**src/rtl/max_scan_ctrl_pkg.sv**
```systemverilog
`default_nettype none
// +----------------------------------------------------------------------+
// | max_scan_pkg : shared state encoding and defaults for max_scan_ctrl   |
// | Revision     : 1.0                                                    |
// +----------------------------------------------------------------------+
package max_scan_pkg;

  localparam logic [31:0] DEF_RES_ADDR = 32'd2000;

  localparam logic [2:0] ST_IDLE   = 3'd0;
  localparam logic [2:0] ST_READ   = 3'd1;
  localparam logic [2:0] ST_WR_VAL = 3'd2;
  localparam logic [2:0] ST_WR_IDX = 3'd3;
  localparam logic [2:0] ST_DONE   = 3'd4;

  function automatic logic [31:0] word_align(input logic [31:0] a);
    return a & ~32'd3;
  endfunction

endpackage
`default_nettype wire

```
**src/rtl/max_scan_ctrl_if.sv**
```systemverilog
`default_nettype none
// +----------------------------------------------------------------------+
// | max_scan_ctrl_if : data-memory port (combinational read, sync write)  |
// | Revision         : 1.0                                                |
// +----------------------------------------------------------------------+
interface max_scan_ctrl_if;
  logic [31:0] mem_adr;
  logic [31:0] mem_din;
  logic        mem_read;
  logic        mem_write;
  logic [31:0] mem_dout;

  modport master (
    output mem_adr, mem_din, mem_read, mem_write,
    input  mem_dout
  );

  modport slave (
    input  mem_adr, mem_din, mem_read, mem_write,
    output mem_dout
  );
endinterface
`default_nettype wire

```
**src/rtl/max_scan_ctrl_cmp.sv**
```systemverilog
`default_nettype none
// +----------------------------------------------------------------------+
// | max_cmp : combinational a > b, signed or unsigned by parameter        |
// | Revision: 1.0                                                         |
// +----------------------------------------------------------------------+
module max_cmp #(
  parameter bit SIGNED_CMP = 1'b1
) (
  input  logic [31:0] a,
  input  logic [31:0] b,
  output logic        a_gt_b
);

  generate
    if (SIGNED_CMP) begin : g_signed
      assign a_gt_b = $signed(a) > $signed(b);
    end else begin : g_unsigned
      assign a_gt_b = a > b;
    end
  endgenerate

endmodule
`default_nettype wire

```
**src/rtl/max_scan_ctrl.sv**
```systemverilog
`default_nettype none
// +----------------------------------------------------------------------+
// | max_scan_ctrl : scans LEN words for the maximum, writes value + index |
// | Revision      : 1.0                                                   |
// +----------------------------------------------------------------------+
module max_scan_ctrl
  import max_scan_pkg::*;
#(
  parameter logic [31:0] RES_ADDR   = DEF_RES_ADDR,
  parameter bit          SIGNED_CMP = 1'b1,
  parameter int          LEN_W      = 16
) (
  input  logic             clk,
  input  logic             rst,
  input  logic             start,
  input  logic [31:0]      base_addr,
  input  logic [LEN_W-1:0] len,
  output logic             busy,
  output logic             done,
  output logic             err,
  output logic [31:0]      max_value,
  output logic [31:0]      max_index,
  max_scan_ctrl_if.master  mem
);

  logic [2:0]       r_state;
  logic [31:0]      r_addr;
  logic [LEN_W-1:0] r_idx;
  logic [LEN_W-1:0] r_last;
  logic             r_err;
  logic [31:0]      r_max_value;
  logic [31:0]      r_max_index;
  logic             w_gt;

  max_cmp #(.SIGNED_CMP(SIGNED_CMP)) u_cmp (
    .a      (mem.mem_dout),
    .b      (r_max_value),
    .a_gt_b (w_gt)
  );

  always_ff @(posedge clk) begin
    if (rst) begin
      r_state     <= ST_IDLE;
      r_addr      <= '0;
      r_idx       <= '0;
      r_last      <= '0;
      r_err       <= 1'b0;
      r_max_value <= '0;
      r_max_index <= '0;
    end else begin
      case (r_state)
        ST_IDLE: begin
          if (start) begin
            r_addr  <= word_align(base_addr);
            r_idx   <= '0;
            r_last  <= len - 1'b1;
            r_err   <= (len == '0);
            r_state <= (len == '0) ? ST_DONE : ST_READ;
          end
        end
        ST_READ: begin
          // Element 0 seeds the result; later elements must be strictly larger
          if ((r_idx == '0) || w_gt) begin
            r_max_value <= mem.mem_dout;
            r_max_index <= 32'(r_idx);
          end
          if (r_idx == r_last) begin
            r_state <= ST_WR_VAL;
          end else begin
            r_idx  <= r_idx + 1'b1;
            r_addr <= r_addr + 32'd4;
          end
        end
        ST_WR_VAL: r_state <= ST_WR_IDX;
        ST_WR_IDX: r_state <= ST_DONE;
        ST_DONE:   r_state <= ST_IDLE;
        default:   r_state <= ST_IDLE;
      endcase
    end
  end

  always_comb begin
    mem.mem_adr   = '0;
    mem.mem_din   = '0;
    mem.mem_read  = 1'b0;
    mem.mem_write = 1'b0;
    case (r_state)
      ST_READ: begin
        mem.mem_adr  = r_addr;
        mem.mem_read = 1'b1;
      end
      ST_WR_VAL: begin
        mem.mem_adr   = RES_ADDR;
        mem.mem_din   = r_max_value;
        mem.mem_write = 1'b1;
      end
      ST_WR_IDX: begin
        mem.mem_adr   = RES_ADDR + 32'd4;
        mem.mem_din   = r_max_index;
        mem.mem_write = 1'b1;
      end
      default: ;
    endcase
  end

  assign busy      = (r_state != ST_IDLE);
  assign done      = (r_state == ST_DONE);
  assign err       = r_err;
  assign max_value = r_max_value;
  assign max_index = r_max_index;

endmodule
`default_nettype wire

```
**src/flat_wrapper.sv**
```systemverilog
// flat-port wrapper written by rule: the top's interface ports become plain ports
module max_scan_ctrl_flat import max_scan_pkg::*;
#(
  parameter logic [31:0] RES_ADDR   = DEF_RES_ADDR,
  parameter bit          SIGNED_CMP = 1'b1,
  parameter int          LEN_W      = 16
)
  (clk, rst, start, base_addr, len, busy, done, err, max_value, max_index, mem_mem_adr, mem_mem_din, mem_mem_read, mem_mem_write, mem_mem_dout);
  max_scan_ctrl_if mem_i ();
  input  logic clk;
  input  logic rst;
  input  logic start;
  input  logic [31:0] base_addr;
  input  logic [LEN_W-1:0] len;
  output logic busy;
  output logic done;
  output logic err;
  output logic [31:0] max_value;
  output logic [31:0] max_index;
  output wire logic [$bits(mem_i.mem_adr)-1:0] mem_mem_adr;
  output wire logic [$bits(mem_i.mem_din)-1:0] mem_mem_din;
  output wire logic [$bits(mem_i.mem_read)-1:0] mem_mem_read;
  output wire logic [$bits(mem_i.mem_write)-1:0] mem_mem_write;
  input wire logic [$bits(mem_i.mem_dout)-1:0] mem_mem_dout;
  assign mem_mem_adr = mem_i.mem_adr;
  assign mem_mem_din = mem_i.mem_din;
  assign mem_mem_read = mem_i.mem_read;
  assign mem_mem_write = mem_i.mem_write;
  assign mem_i.mem_dout = mem_mem_dout;
  max_scan_ctrl #(.RES_ADDR(RES_ADDR), .SIGNED_CMP(SIGNED_CMP), .LEN_W(LEN_W)) u_core (.clk(clk), .rst(rst), .start(start), .base_addr(base_addr), .len(len), .busy(busy), .done(done), .err(err), .max_value(max_value), .max_index(max_index), .mem(mem_i));
endmodule
```
**config.mk**
```make
export PLATFORM = ihp-sg13g2
export DESIGN_NAME = max_scan_ctrl_flat
export DESIGN_NICKNAME = d
export VERILOG_FILES = /design/src/rtl/max_scan_ctrl_pkg.sv /design/src/rtl/max_scan_ctrl_if.sv /design/src/rtl/max_scan_ctrl_cmp.sv /design/src/rtl/max_scan_ctrl.sv /design/src/flat_wrapper.sv
export SDC_FILE = /design/constraint.sdc
export NUM_CORES = 1
export LEC_CHECK = 0
export BUFFER_PORTS_ARGS = -buffer_cell sg13g2_buf_4
export CAP_MARGIN = 20
export CORE_ASPECT_RATIO = 0.75
export CORE_MARGIN = 24
export CORE_UTILIZATION = 39
export CTS_CLUSTER_DIAMETER = 150
export DETAILED_ROUTE_END_ITERATION = 10
export HOLD_SLACK_MARGIN = 0.12
export PLACE_DENSITY_LB_ADDON = 0.3
export SLEW_MARGIN = 20
export SYNTH_ARGS = -nofsm -noshare
export SYNTH_HDL_FRONTEND = slang
export SYNTH_SLANG_ARGS = --single-unit
```
**constraint.sdc**
```tcl
create_clock -name clk -period 1.6 [get_ports clk]
set_input_delay 0.08 -clock clk [delete_from_list [all_inputs] [get_ports clk]]
set_output_delay 0.08 -clock clk [all_outputs]
set_load 0.01 [all_outputs]
```
After elaboration in Yosys (flattened, before gate mapping)
Cells that the tools add are included.
{"block": "classes", "magnitude_cmp": 1, "add_sub_neg": 3, "n_mux": 14, "n_eq_ne": 8, "reduce_logical": 11}
{"op": "32-bit one-hot mux with 2 select lines", "n": 2}
{"op": "32-bit one-hot mux with 3 select lines", "n": 1}
{"op": "32-bit two-way mux", "n": 2}
{"op": "32-bit by 3-bit adder with 32-bit output, second input constant", "n": 1}
{"op": "32-bit > comparator", "n": 1}
{"op": "16-bit zero test", "n": 2}
{"op": "16-bit two-way mux", "n": 2}
{"op": "16-bit one-hot mux with 2 select lines", "n": 1}
{"op": "16-bit by 1-bit adder with 16-bit output, second input constant", "n": 1}
{"op": "16-bit == test", "n": 1}
{"op": "16-bit by 1-bit subtractor with 16-bit output, second input constant", "n": 1}
{"op": "3-bit one-hot mux with 4 select lines", "n": 1}
{"op": "3-bit two-way mux", "n": 3}
{"op": "3-bit by 2-bit == test with 1-bit output, second input constant", "n": 2}
{"op": "2-bit AND reduction", "n": 3}
{"op": "2-bit != test, second input constant", "n": 2}
{"op": "3-bit by 1-bit == test with 1-bit output, second input constant", "n": 1}
{"op": "3-bit == test, second input constant", "n": 1}
{"op": "3-bit zero test", "n": 1}
{"op": "3-bit AND reduction", "n": 1}
{"op": "3-bit nonzero test", "n": 1}
{"op": "1-bit two-way mux", "n": 2}
{"op": "2-bit by 1-bit != test with 1-bit output, second input constant", "n": 1}
{"op": "2-bit nonzero test", "n": 1}
{"op": "2 further kinds", "n": 2}
{"block": "totals", "input_bits": 83, "out_inout_bits": 133, "wordCells": 44, "regBits": 116}

Longest topological paths before layout
Gate-level depths: netlist of the first run.
{"block": "logic_depth", "word_depth": 4, "mapped_depth": 12, "depth_no_buf": 8}

Hierarchy
Synthesis of the first run repeated with hierarchy kept, for this count alone.
{"block": "hier_totals", "hier_cells": 1008, "area_unflattened_um2": 13950.4}
{"module": "max_scan_ctrl", "cells_per_inst": 880, "area_per_inst_um2": 12654.9, "instances": 1, "seq_area_each_um2": 5584.7}
{"module": "max_cmp", "cells_per_inst": 128, "area_per_inst_um2": 1295.5, "instances": 1, "seq_area_each_um2": 0.0}

Worst setup path after synthesis of the first run
No wires, ideal clock.
{"block": "synth_path", "path_type": "flip-flop to flip-flop", "start": "reg u_core.r_idx[2]", "end": "reg u_core.r_idx[15]", "period_less_slack_ps": 1532, "t_arrival_ps": 1411, "required_ps": 1479, "stages_incl_launch_ff": 13, "path_buffers": 4, "setup_time_ps": 121, "path_slack_ps": 68, "cell_sequence": "dfrbpq_1 > buf_4 > and4_1 > buf_2 > and4_1 > buf_2 > nand3_1 > nor2_2 > and3_1 > buf_2 > nand4_1 > xor2_1 > nor2_1"}
{"block": "synth_between", "elab_chain_len": 3, "elab_cells_between_ends": 6, "cone_classes": "add/sub (1); eq/ne (2); mux (2); reduce/logical (1)"}
{"element": "start, declared", "line_no": "max_scan_ctrl.sv:28", "source": "logic [LEN_W-1:0] r_idx;"}
{"element": "start signal, assigned", "line_no": "max_scan_ctrl.sv:70", "source": "r_idx <= r_idx + 1'b1;"}
{"element": "16-bit by 1-bit adder with 16-bit output or 16-bit == test (tied branches)", "line_no": "max_scan_ctrl.sv:70, max_scan_ctrl.sv:67"}
{"element": "16-bit two-way mux or 2-bit != test (tied branches)"}
{"element": "16-bit one-hot mux with 2 select lines or 3-bit AND reduction (tied branches)"}
Several ways; a longest one is shown, not always the timed one. The select of a mux whose other input is x is not followed.
A chain may end at the register's enable or synchronous reset.

Final worst setup path of the first run
{"block": "layout_path", "start": "reg u_core.r_max_value[11], in the netlist u_core.max_value[11]", "end": "reg u_core.r_max_index[9], in the netlist u_core.max_index[9]"}
{"block": "layout_between", "elab_chain_len": 3}
{"element": "start, declared", "line_no": "max_scan_ctrl.sv:31", "source": "logic [31:0] r_max_value;"}
{"element": "start signal, assigned", "line_no": "max_scan_ctrl.sv:64", "source": "r_max_value <= mem.mem_dout;"}
{"element": "32-bit > comparator", "line_no": "max_scan_ctrl_cmp.sv:16", "source": "assign a_gt_b = $signed(a) > $signed(b);"}
{"element": "1-bit logical OR", "line_no": "max_scan_ctrl.sv:63", "source": "if ((r_idx == '0) || w_gt) begin"}
{"element": "2-bit AND reduction (no line)"}
{"element": "end signal, assigned", "line_no": "max_scan_ctrl.sv:65", "source": "r_max_index <= 32'(r_idx);"}
{"element": "end, declared", "line_no": "max_scan_ctrl.sv:32", "source": "logic [31:0] r_max_index;"}
No other way between the ends.

==> qor.yml, run 1 <==
fmax_mhz: 624
drv_cap: 0
die_w_um: 267
initial_core_util: 0.404
grt_pass1_wl_mm: 56.8
antenna_found_initial: 0
synth_area_leaders: "dfrbpq_1 (40%), nor2b_1 (6.8%), mux2_1 (6.3%), o21ai_1 (4.9%), nor2_1 (4.8%)"
peakVddDrop_mv: 9.06
path_clk_slew_ps: 30
cp-end-kind: "flop"
violations: "fanout limit, setup timing"
clockBufferDepth: 3
routabilityCongestion: 0.588
core_mm2: 0.0347
dp_cells: 1341
hold_viol: 0
power.density_mw_per_mm2: 736
overflow: 0
skew_ps: 8.50
drive_gt1_frac: 0.221
synth_cell_type_count: 38
fin_crit_sh: 1.00
rsz0062_at_grt: "true"
power.total_mw: 16.0
critPathBufInv: 4
slew_headroom: 0.889
tritoncts: "built"
synth-main-ff-cell: "dfrbpq_1"
max_stage_delay_ps: 180
yosysTopAreaCellShare: 0.398
wl_per_cell_um: 24.8
wl_mm: 37.5
yosysSeqAreaShare: 0.398
track_usage: 0.0853
cp_max_fo: 8
mostFrequentLayoutCells: "buf_4 (200), buf_1 (133), tiehi (114)"
drv_fanout: 1
cts-buffers-inserted: 49
drc: 0
drt_iter0_markers: 296
hpwl_mm: 29.1
taps: 0
ys_warn_count: 1
area_growth_syn_to_layout_pct: 54.9
layout_setup_ws_ps: -1.71
synth_top_area_cell: "dfrbpq_1"
synth_cells: 964
drt-metal2-wl_mm: 20.2
p_leak_nw: 999
cts_root_buffer: "buf_8"
grt_pass1_vias: 8301
ioPinCount: 216
final-setup-viol-count: 1
path_cells: "xor2_1, a221oi_1, nand4_1, buf_2, nor4_2, buf_2, a221oi_1, a21oi_2, buf_8, buf_16, mux2_1"
start_kind: "flop"
cp_top_family: "buffers and inverters"
tightest_slew_ps: 279
nets: 1585
worstSkewPairLatency_ps: 370
mostFrequentLayoutCell: "buf_4"
drv_slew: 0
routed-wl-metal4_um: 881
required_ps: 1840
drtAntennaViolNets: 0
finalCriticalPeriod_ps: 1600
ys_seq_elements: 114
holdCritPathClass: "flop to flop"
drtPass1Iterations: 4
worst_path_max_delay_cell: "dfrbpq_2"
die_y_um: 212
status: "finished, violations left"
clock_sinks: 114
syn-cell-area_mm2: 0.0140
vias: 7907
placementRows: 42
via_per_inst: 5.22
wl_metal3_mm: 16.5
final_cells: 1514
antenna_cells: 0
top_layer_used: "Metal4"
die_area_mm2: 0.0567
io_buffers: 195
cp.arrival_ps: 1850
crit_type: "flop to flop"
reg2reg_slack_ps: -2
grt_max_degree: 17
synth.avg_cell_area_um2: 14.6
htree_levels: 5
==> report_power, final <==
part	internal, mW	switching [mW]
Clock	2.98	1.20
Sequential	4.95	0.437
Combinational	3.53	2.91
Total	11.5	4.54
==> state kept, by name, indices dropped and copies added, names as in the netlist <==
register / count
u_core.r_last: 16
u_core.err: 1
u_core.max_value: 32
u_core.max_index: 16
u_core.r_state: 3
u_core.r_addr: 30
u_core.r_idx: 16
==> layer usage <==
| metal | vias up | GRT usage |
|---|---|---|
| Metal1 | 4279 | - |
| Metal2 | 3479 | 0.207 |
| Metal3 | 149 | 0.141 |
| Metal4 | 0 | 0.000611 |
| Metal5 | - | 0 |
==> cells in the mapped netlist (5+ instances only) <==
cell,count
dfrbpq_1,114
nor2b_1,105
nor2_1,93
o21ai_1,76
buf_1,64
a21oi_1,52
mux2_1,49
inv_1,46
and2_1,45
a22oi_1,37
nand2_1,36
xor2_1,30
xnor2_1,28
nand2b_1,26
buf_2,22
nand4_1,21
nor3_1,19
nand3_1,15
a21o_1,13
a221oi_1,11
buf_4,9
and3_1,8
nor4_1,8
buf_8,5
nor2_2,5
or4_1,5
==> layout make-up <==
class	instances	area (µm²)
clock buffers	49	1500
clock inverters	14	76.2
fillers	1786	13000
inverters	47	259
multi-input cells	701	7350
flip-flops and latches	114	5610
tie cells	132	958
repair buffers	457	5980
==> worst paths after layout <==
check,start,cells past startpoint,end
worst max-delay path,u_core.max_value[11]$_SDFFE_PP0P_,11,u_core.max_index[9]$_SDFFE_PP0P_
worst min-delay path,u_core.r_addr[18]$_SDFFE_PP0P_,2,u_core.r_addr[18]$_SDFFE_PP0P_
worst max register to register,u_core.max_value[11]$_SDFFE_PP0P_,11,u_core.max_index[9]$_SDFFE_PP0P_
worst min register to register,u_core.r_addr[18]$_SDFFE_PP0P_,2,u_core.r_addr[18]$_SDFFE_PP0P_
==> metrics by stage <==
stage | utilization | setup slack (ps) | hold WS (ps) | TNS (ps) | cell area [µm²]
after floorplan | - | 67.8 | 194 | 0 | 15000
after global placement | 0.524 | -142 | 267 | -5410 | 18200
after detailed placement | 0.524 | -158 | 266 | -6000 | 18200
after CTS | 0.614 | 1.13 | 275 | 0 | 21300
after global routing | 0.626 | -124 | 260 | -5180 | 21700
final | 0.626 | -1.71 | 305 | -1.71 | 21700
==> kinds of logic after synthesis <==
| group | synth area share |
|---|---|
| and+or+nand+nor | 0.258 |
| AOI/OAI and AO/OA | 0.137 |
| buffers and inverters | 0.0834 |
| DFF | 0.398 |
| xor gates and xnor gates | 0.0600 |
| muxes | 0.0633 |
| other | 0.00103 |
==> repair_timing <==
action | in CTS | in global routing
pin swaps | 7 | 19
setup endpoints to repair | 78 | 109
endpoints found under the hold margin | 85 | 0
gates resized for setup | 17 | 50
setup buffers | 8 | 18
hold buffers | 87 | 0
cloned | 0 | 0
==> worst reg2reg max path, stage delays in order, from the launching register on <==
cell,delay (ps)
dfrbpq_2,180
xor2_1,110
a221oi_1,130
nand4_1,150
buf_2,110
nor4_2,100
buf_2,110
a221oi_1,90
a21oi_2,110
buf_8,140
buf_16,90
mux2_1,150
(Power assumes the default switching activity.)
==> run 2: changes to the inputs <==
--- a/config.mk
+++ b/config.mk
@@ -10,6 +10,7 @@
 export CORE_ASPECT_RATIO = 0.75
 export CORE_MARGIN = 24
 export CORE_UTILIZATION = 39
+export CTS_BUF_LIST = sg13g2_buf_16
 export CTS_CLUSTER_DIAMETER = 150
 export DETAILED_ROUTE_END_ITERATION = 10
 export HOLD_SLACK_MARGIN = 0.12
==> qor.yml, run 2 (synthesized netlist as in run 1, its figures left out) <==
hpwl_mm: 29.1  # unchanged
path_cells: "dlygate4sd3_1, buf_4, xor2_1, nor3_2, nand4_1, buf_2, nor4_2, buf_2, a221oi_1, a21oi_2, buf_8, buf_16, mux2_1"
clock_sinks: 114  # unchanged
peakVddDrop_mv: 13.0  # +44%
layout_setup_ws_ps: -5.89  # -4.18 ps
cp-end-kind: "flop"
antenna_cells: 0  # unchanged
fin_crit_sh: 1.00  # +0.00261
via_per_inst: 5.22  # -0.14%
fmax_mhz: 623  # -0.26%
die_w_um: 267  # unchanged
antenna_found_initial: 0  # unchanged
die_area_mm2: 0.0567  # unchanged
p_leak_nw: 991  # -0.84%
skew_ps: 13.4  # +4.90 ps
worstSkewPairLatency_ps: 290  # -80 ps
wl_per_cell_um: 24.9  # +0.50%
grt_max_degree: 17  # unchanged
routabilityCongestion: 0.588  # unchanged
cp.arrival_ps: 1770  # -80 ps
wl_mm: 37.5  # -0.17%
drt_iter0_markers: 356  # +20%
nets: 1575  # -0.63%
overflow: 0  # unchanged
worst_path_most_repeated_cell: "buf_2"
track_usage: 0.0857  # +0.000402
crit_type: "primary input to flop"
cts_root_buffer: "buf_16"
path_clk_slew_ps: 20  # about the same
drive_gt1_frac: 0.211  # -0.00984
drtAntennaViolNets: 0  # unchanged
routed-wl-metal4_um: 433  # -51%
taps: 0  # unchanged
critPathBufInv: 6  # +2
drv_fanout: 1  # unchanged
tightest_slew_ps: 351  # +72.7 ps
rsz0062_at_grt: "true"
mostFrequentLayoutCell: "buf_4"
cp_top_family: "buffers and inverters"
required_ps: 1760  # -80 ps
area_growth_syn_to_layout_pct: 58.2
initial_core_util: 0.404  # unchanged
status: "finished, violations left"
post-route-util: 0.639  # +0.0131
placementRows: 42  # unchanged
htree_levels: 5  # unchanged
holdWs_ps: 162  # -143 ps
vias: 7844  # -0.80%
drv_cap: 0  # unchanged
clockBufferDepth: 3  # unchanged
cts-buffers-inserted: 49  # unchanged
drtPass1Iterations: 4  # unchanged
grt_pass1_wl_mm: 57.2  # +0.61%
largest_register_ffs: 32  # unchanged
holdCritPathClass: "primary input to flop"
max_stage_delay_ps: 360  # +180 ps
power.total_mw: 17.5  # +9.1%
slew_headroom: 0.860  # -0.0290
start_kind: "primary input"
cp_max_fo: 8  # unchanged
finalCriticalPeriod_ps: 1610  # +4.18 ps
worst_path_max_delay_cell: "dlygate4sd3_1"
core_mm2: 0.0347  # unchanged
power.density_mw_per_mm2: 787  # +6.9%
final-setup-viol-count: 4  # +3
drt-metal2-wl_mm: 20.4  # +1.1%
top_layer_used: "Metal4"
ioPinCount: 216  # unchanged
drv_slew: 0  # unchanged
mostFrequentLayoutCells: "buf_4 (197), buf_1 (132), tiehi (114)"
die_y_um: 212  # unchanged
grt_pass1_vias: 8345  # +0.53%
tritoncts: "built"
io_buffers: 195  # unchanged
drc: 0  # unchanged
violations: "fanout limit, setup timing"
hold_viol: 0  # unchanged
wl_metal3_mm: 16.6  # +1.0%
[run 2: worst paths after layout]
check / from / end / slack, ps / cells after the start
max: mem_mem_dout[10] / u_core.max_index[9]$_SDFFE_PP0P_ / -6 / 13
min: mem_mem_dout[9] / u_core.max_value[9]$_SDFFE_PP0P_ / 160 / 4
max reg2reg: u_core.max_value[16]$_SDFFE_PP0P_ / u_core.max_index[9]$_SDFFE_PP0P_ / 0 / 10
min reg2reg: u_core.r_last[1]$_SDFFE_PP0P_ / u_core.r_last[1]$_SDFFE_PP0P_ / 310 / 2
[run 2: per-layer routing]
metal	up-vias	GRT usage
Metal5	-	0
Metal4	0	0
Metal3	101	0.141
Metal2	3481	0.209
Metal1	4262	-
[run 2: per-stage QoR]
stage | instances | setup WS, ps | instance area [µm²] | setup TNS [ps]
6_report | 1504 | -5.89 | 22200 | -9.84
3_3_place_gp | 1340 | -142 | 18200 | -5410
5_1_grt | 1504 | -123 | 22200 | -5090
2_1_floorplan | 1094 | 67.8 | 15000 | 0
3_5_place_dp | 1341 | -158 | 18200 | -6000
4_1_cts | 1493 | 0.683 | 22000 | 0
[run 2: layout make-up]
type | instances | area [µm²]
fillers | 1732 | 12500
multi-input cells | 701 | 7340
repair buffers | 447 | 5750
flip-flops and latches | 114 | 5600
clock buffers | 49 | 2220
tie cells | 132 | 958
inverters | 47 | 259
clock inverters | 14 | 76.2
[run 2: worst reg2reg max path, stage by stage (launching register included)]
cell	delay, ps
dfrbpq_1	220
nor2b_1	150
o21ai_1	100
a221oi_1	160
nor3_1	70
o21ai_1	140
a221oi_1	140
a21oi_2	110
buf_8	130
buf_16	90
mux2_1	150
[run 2: power breakdown]
group          internal [mW]  total [mW]  switching, mW
Sequential              4.95        5.39          0.437
Combinational           3.31        6.17           2.86
Clock                   4.45        5.91           1.46
Total                   12.7        17.5           4.75
[run 2: what timing repair did]
action / in CTS / in global routing
pin swaps: 8 / 22
resized for setup: 14 / 32
hold buffers: 82 / 0
hold endpoints to repair: 84 / 0
endpoints found under the setup margin: 74 / 99
setup buffers: 7 / 13
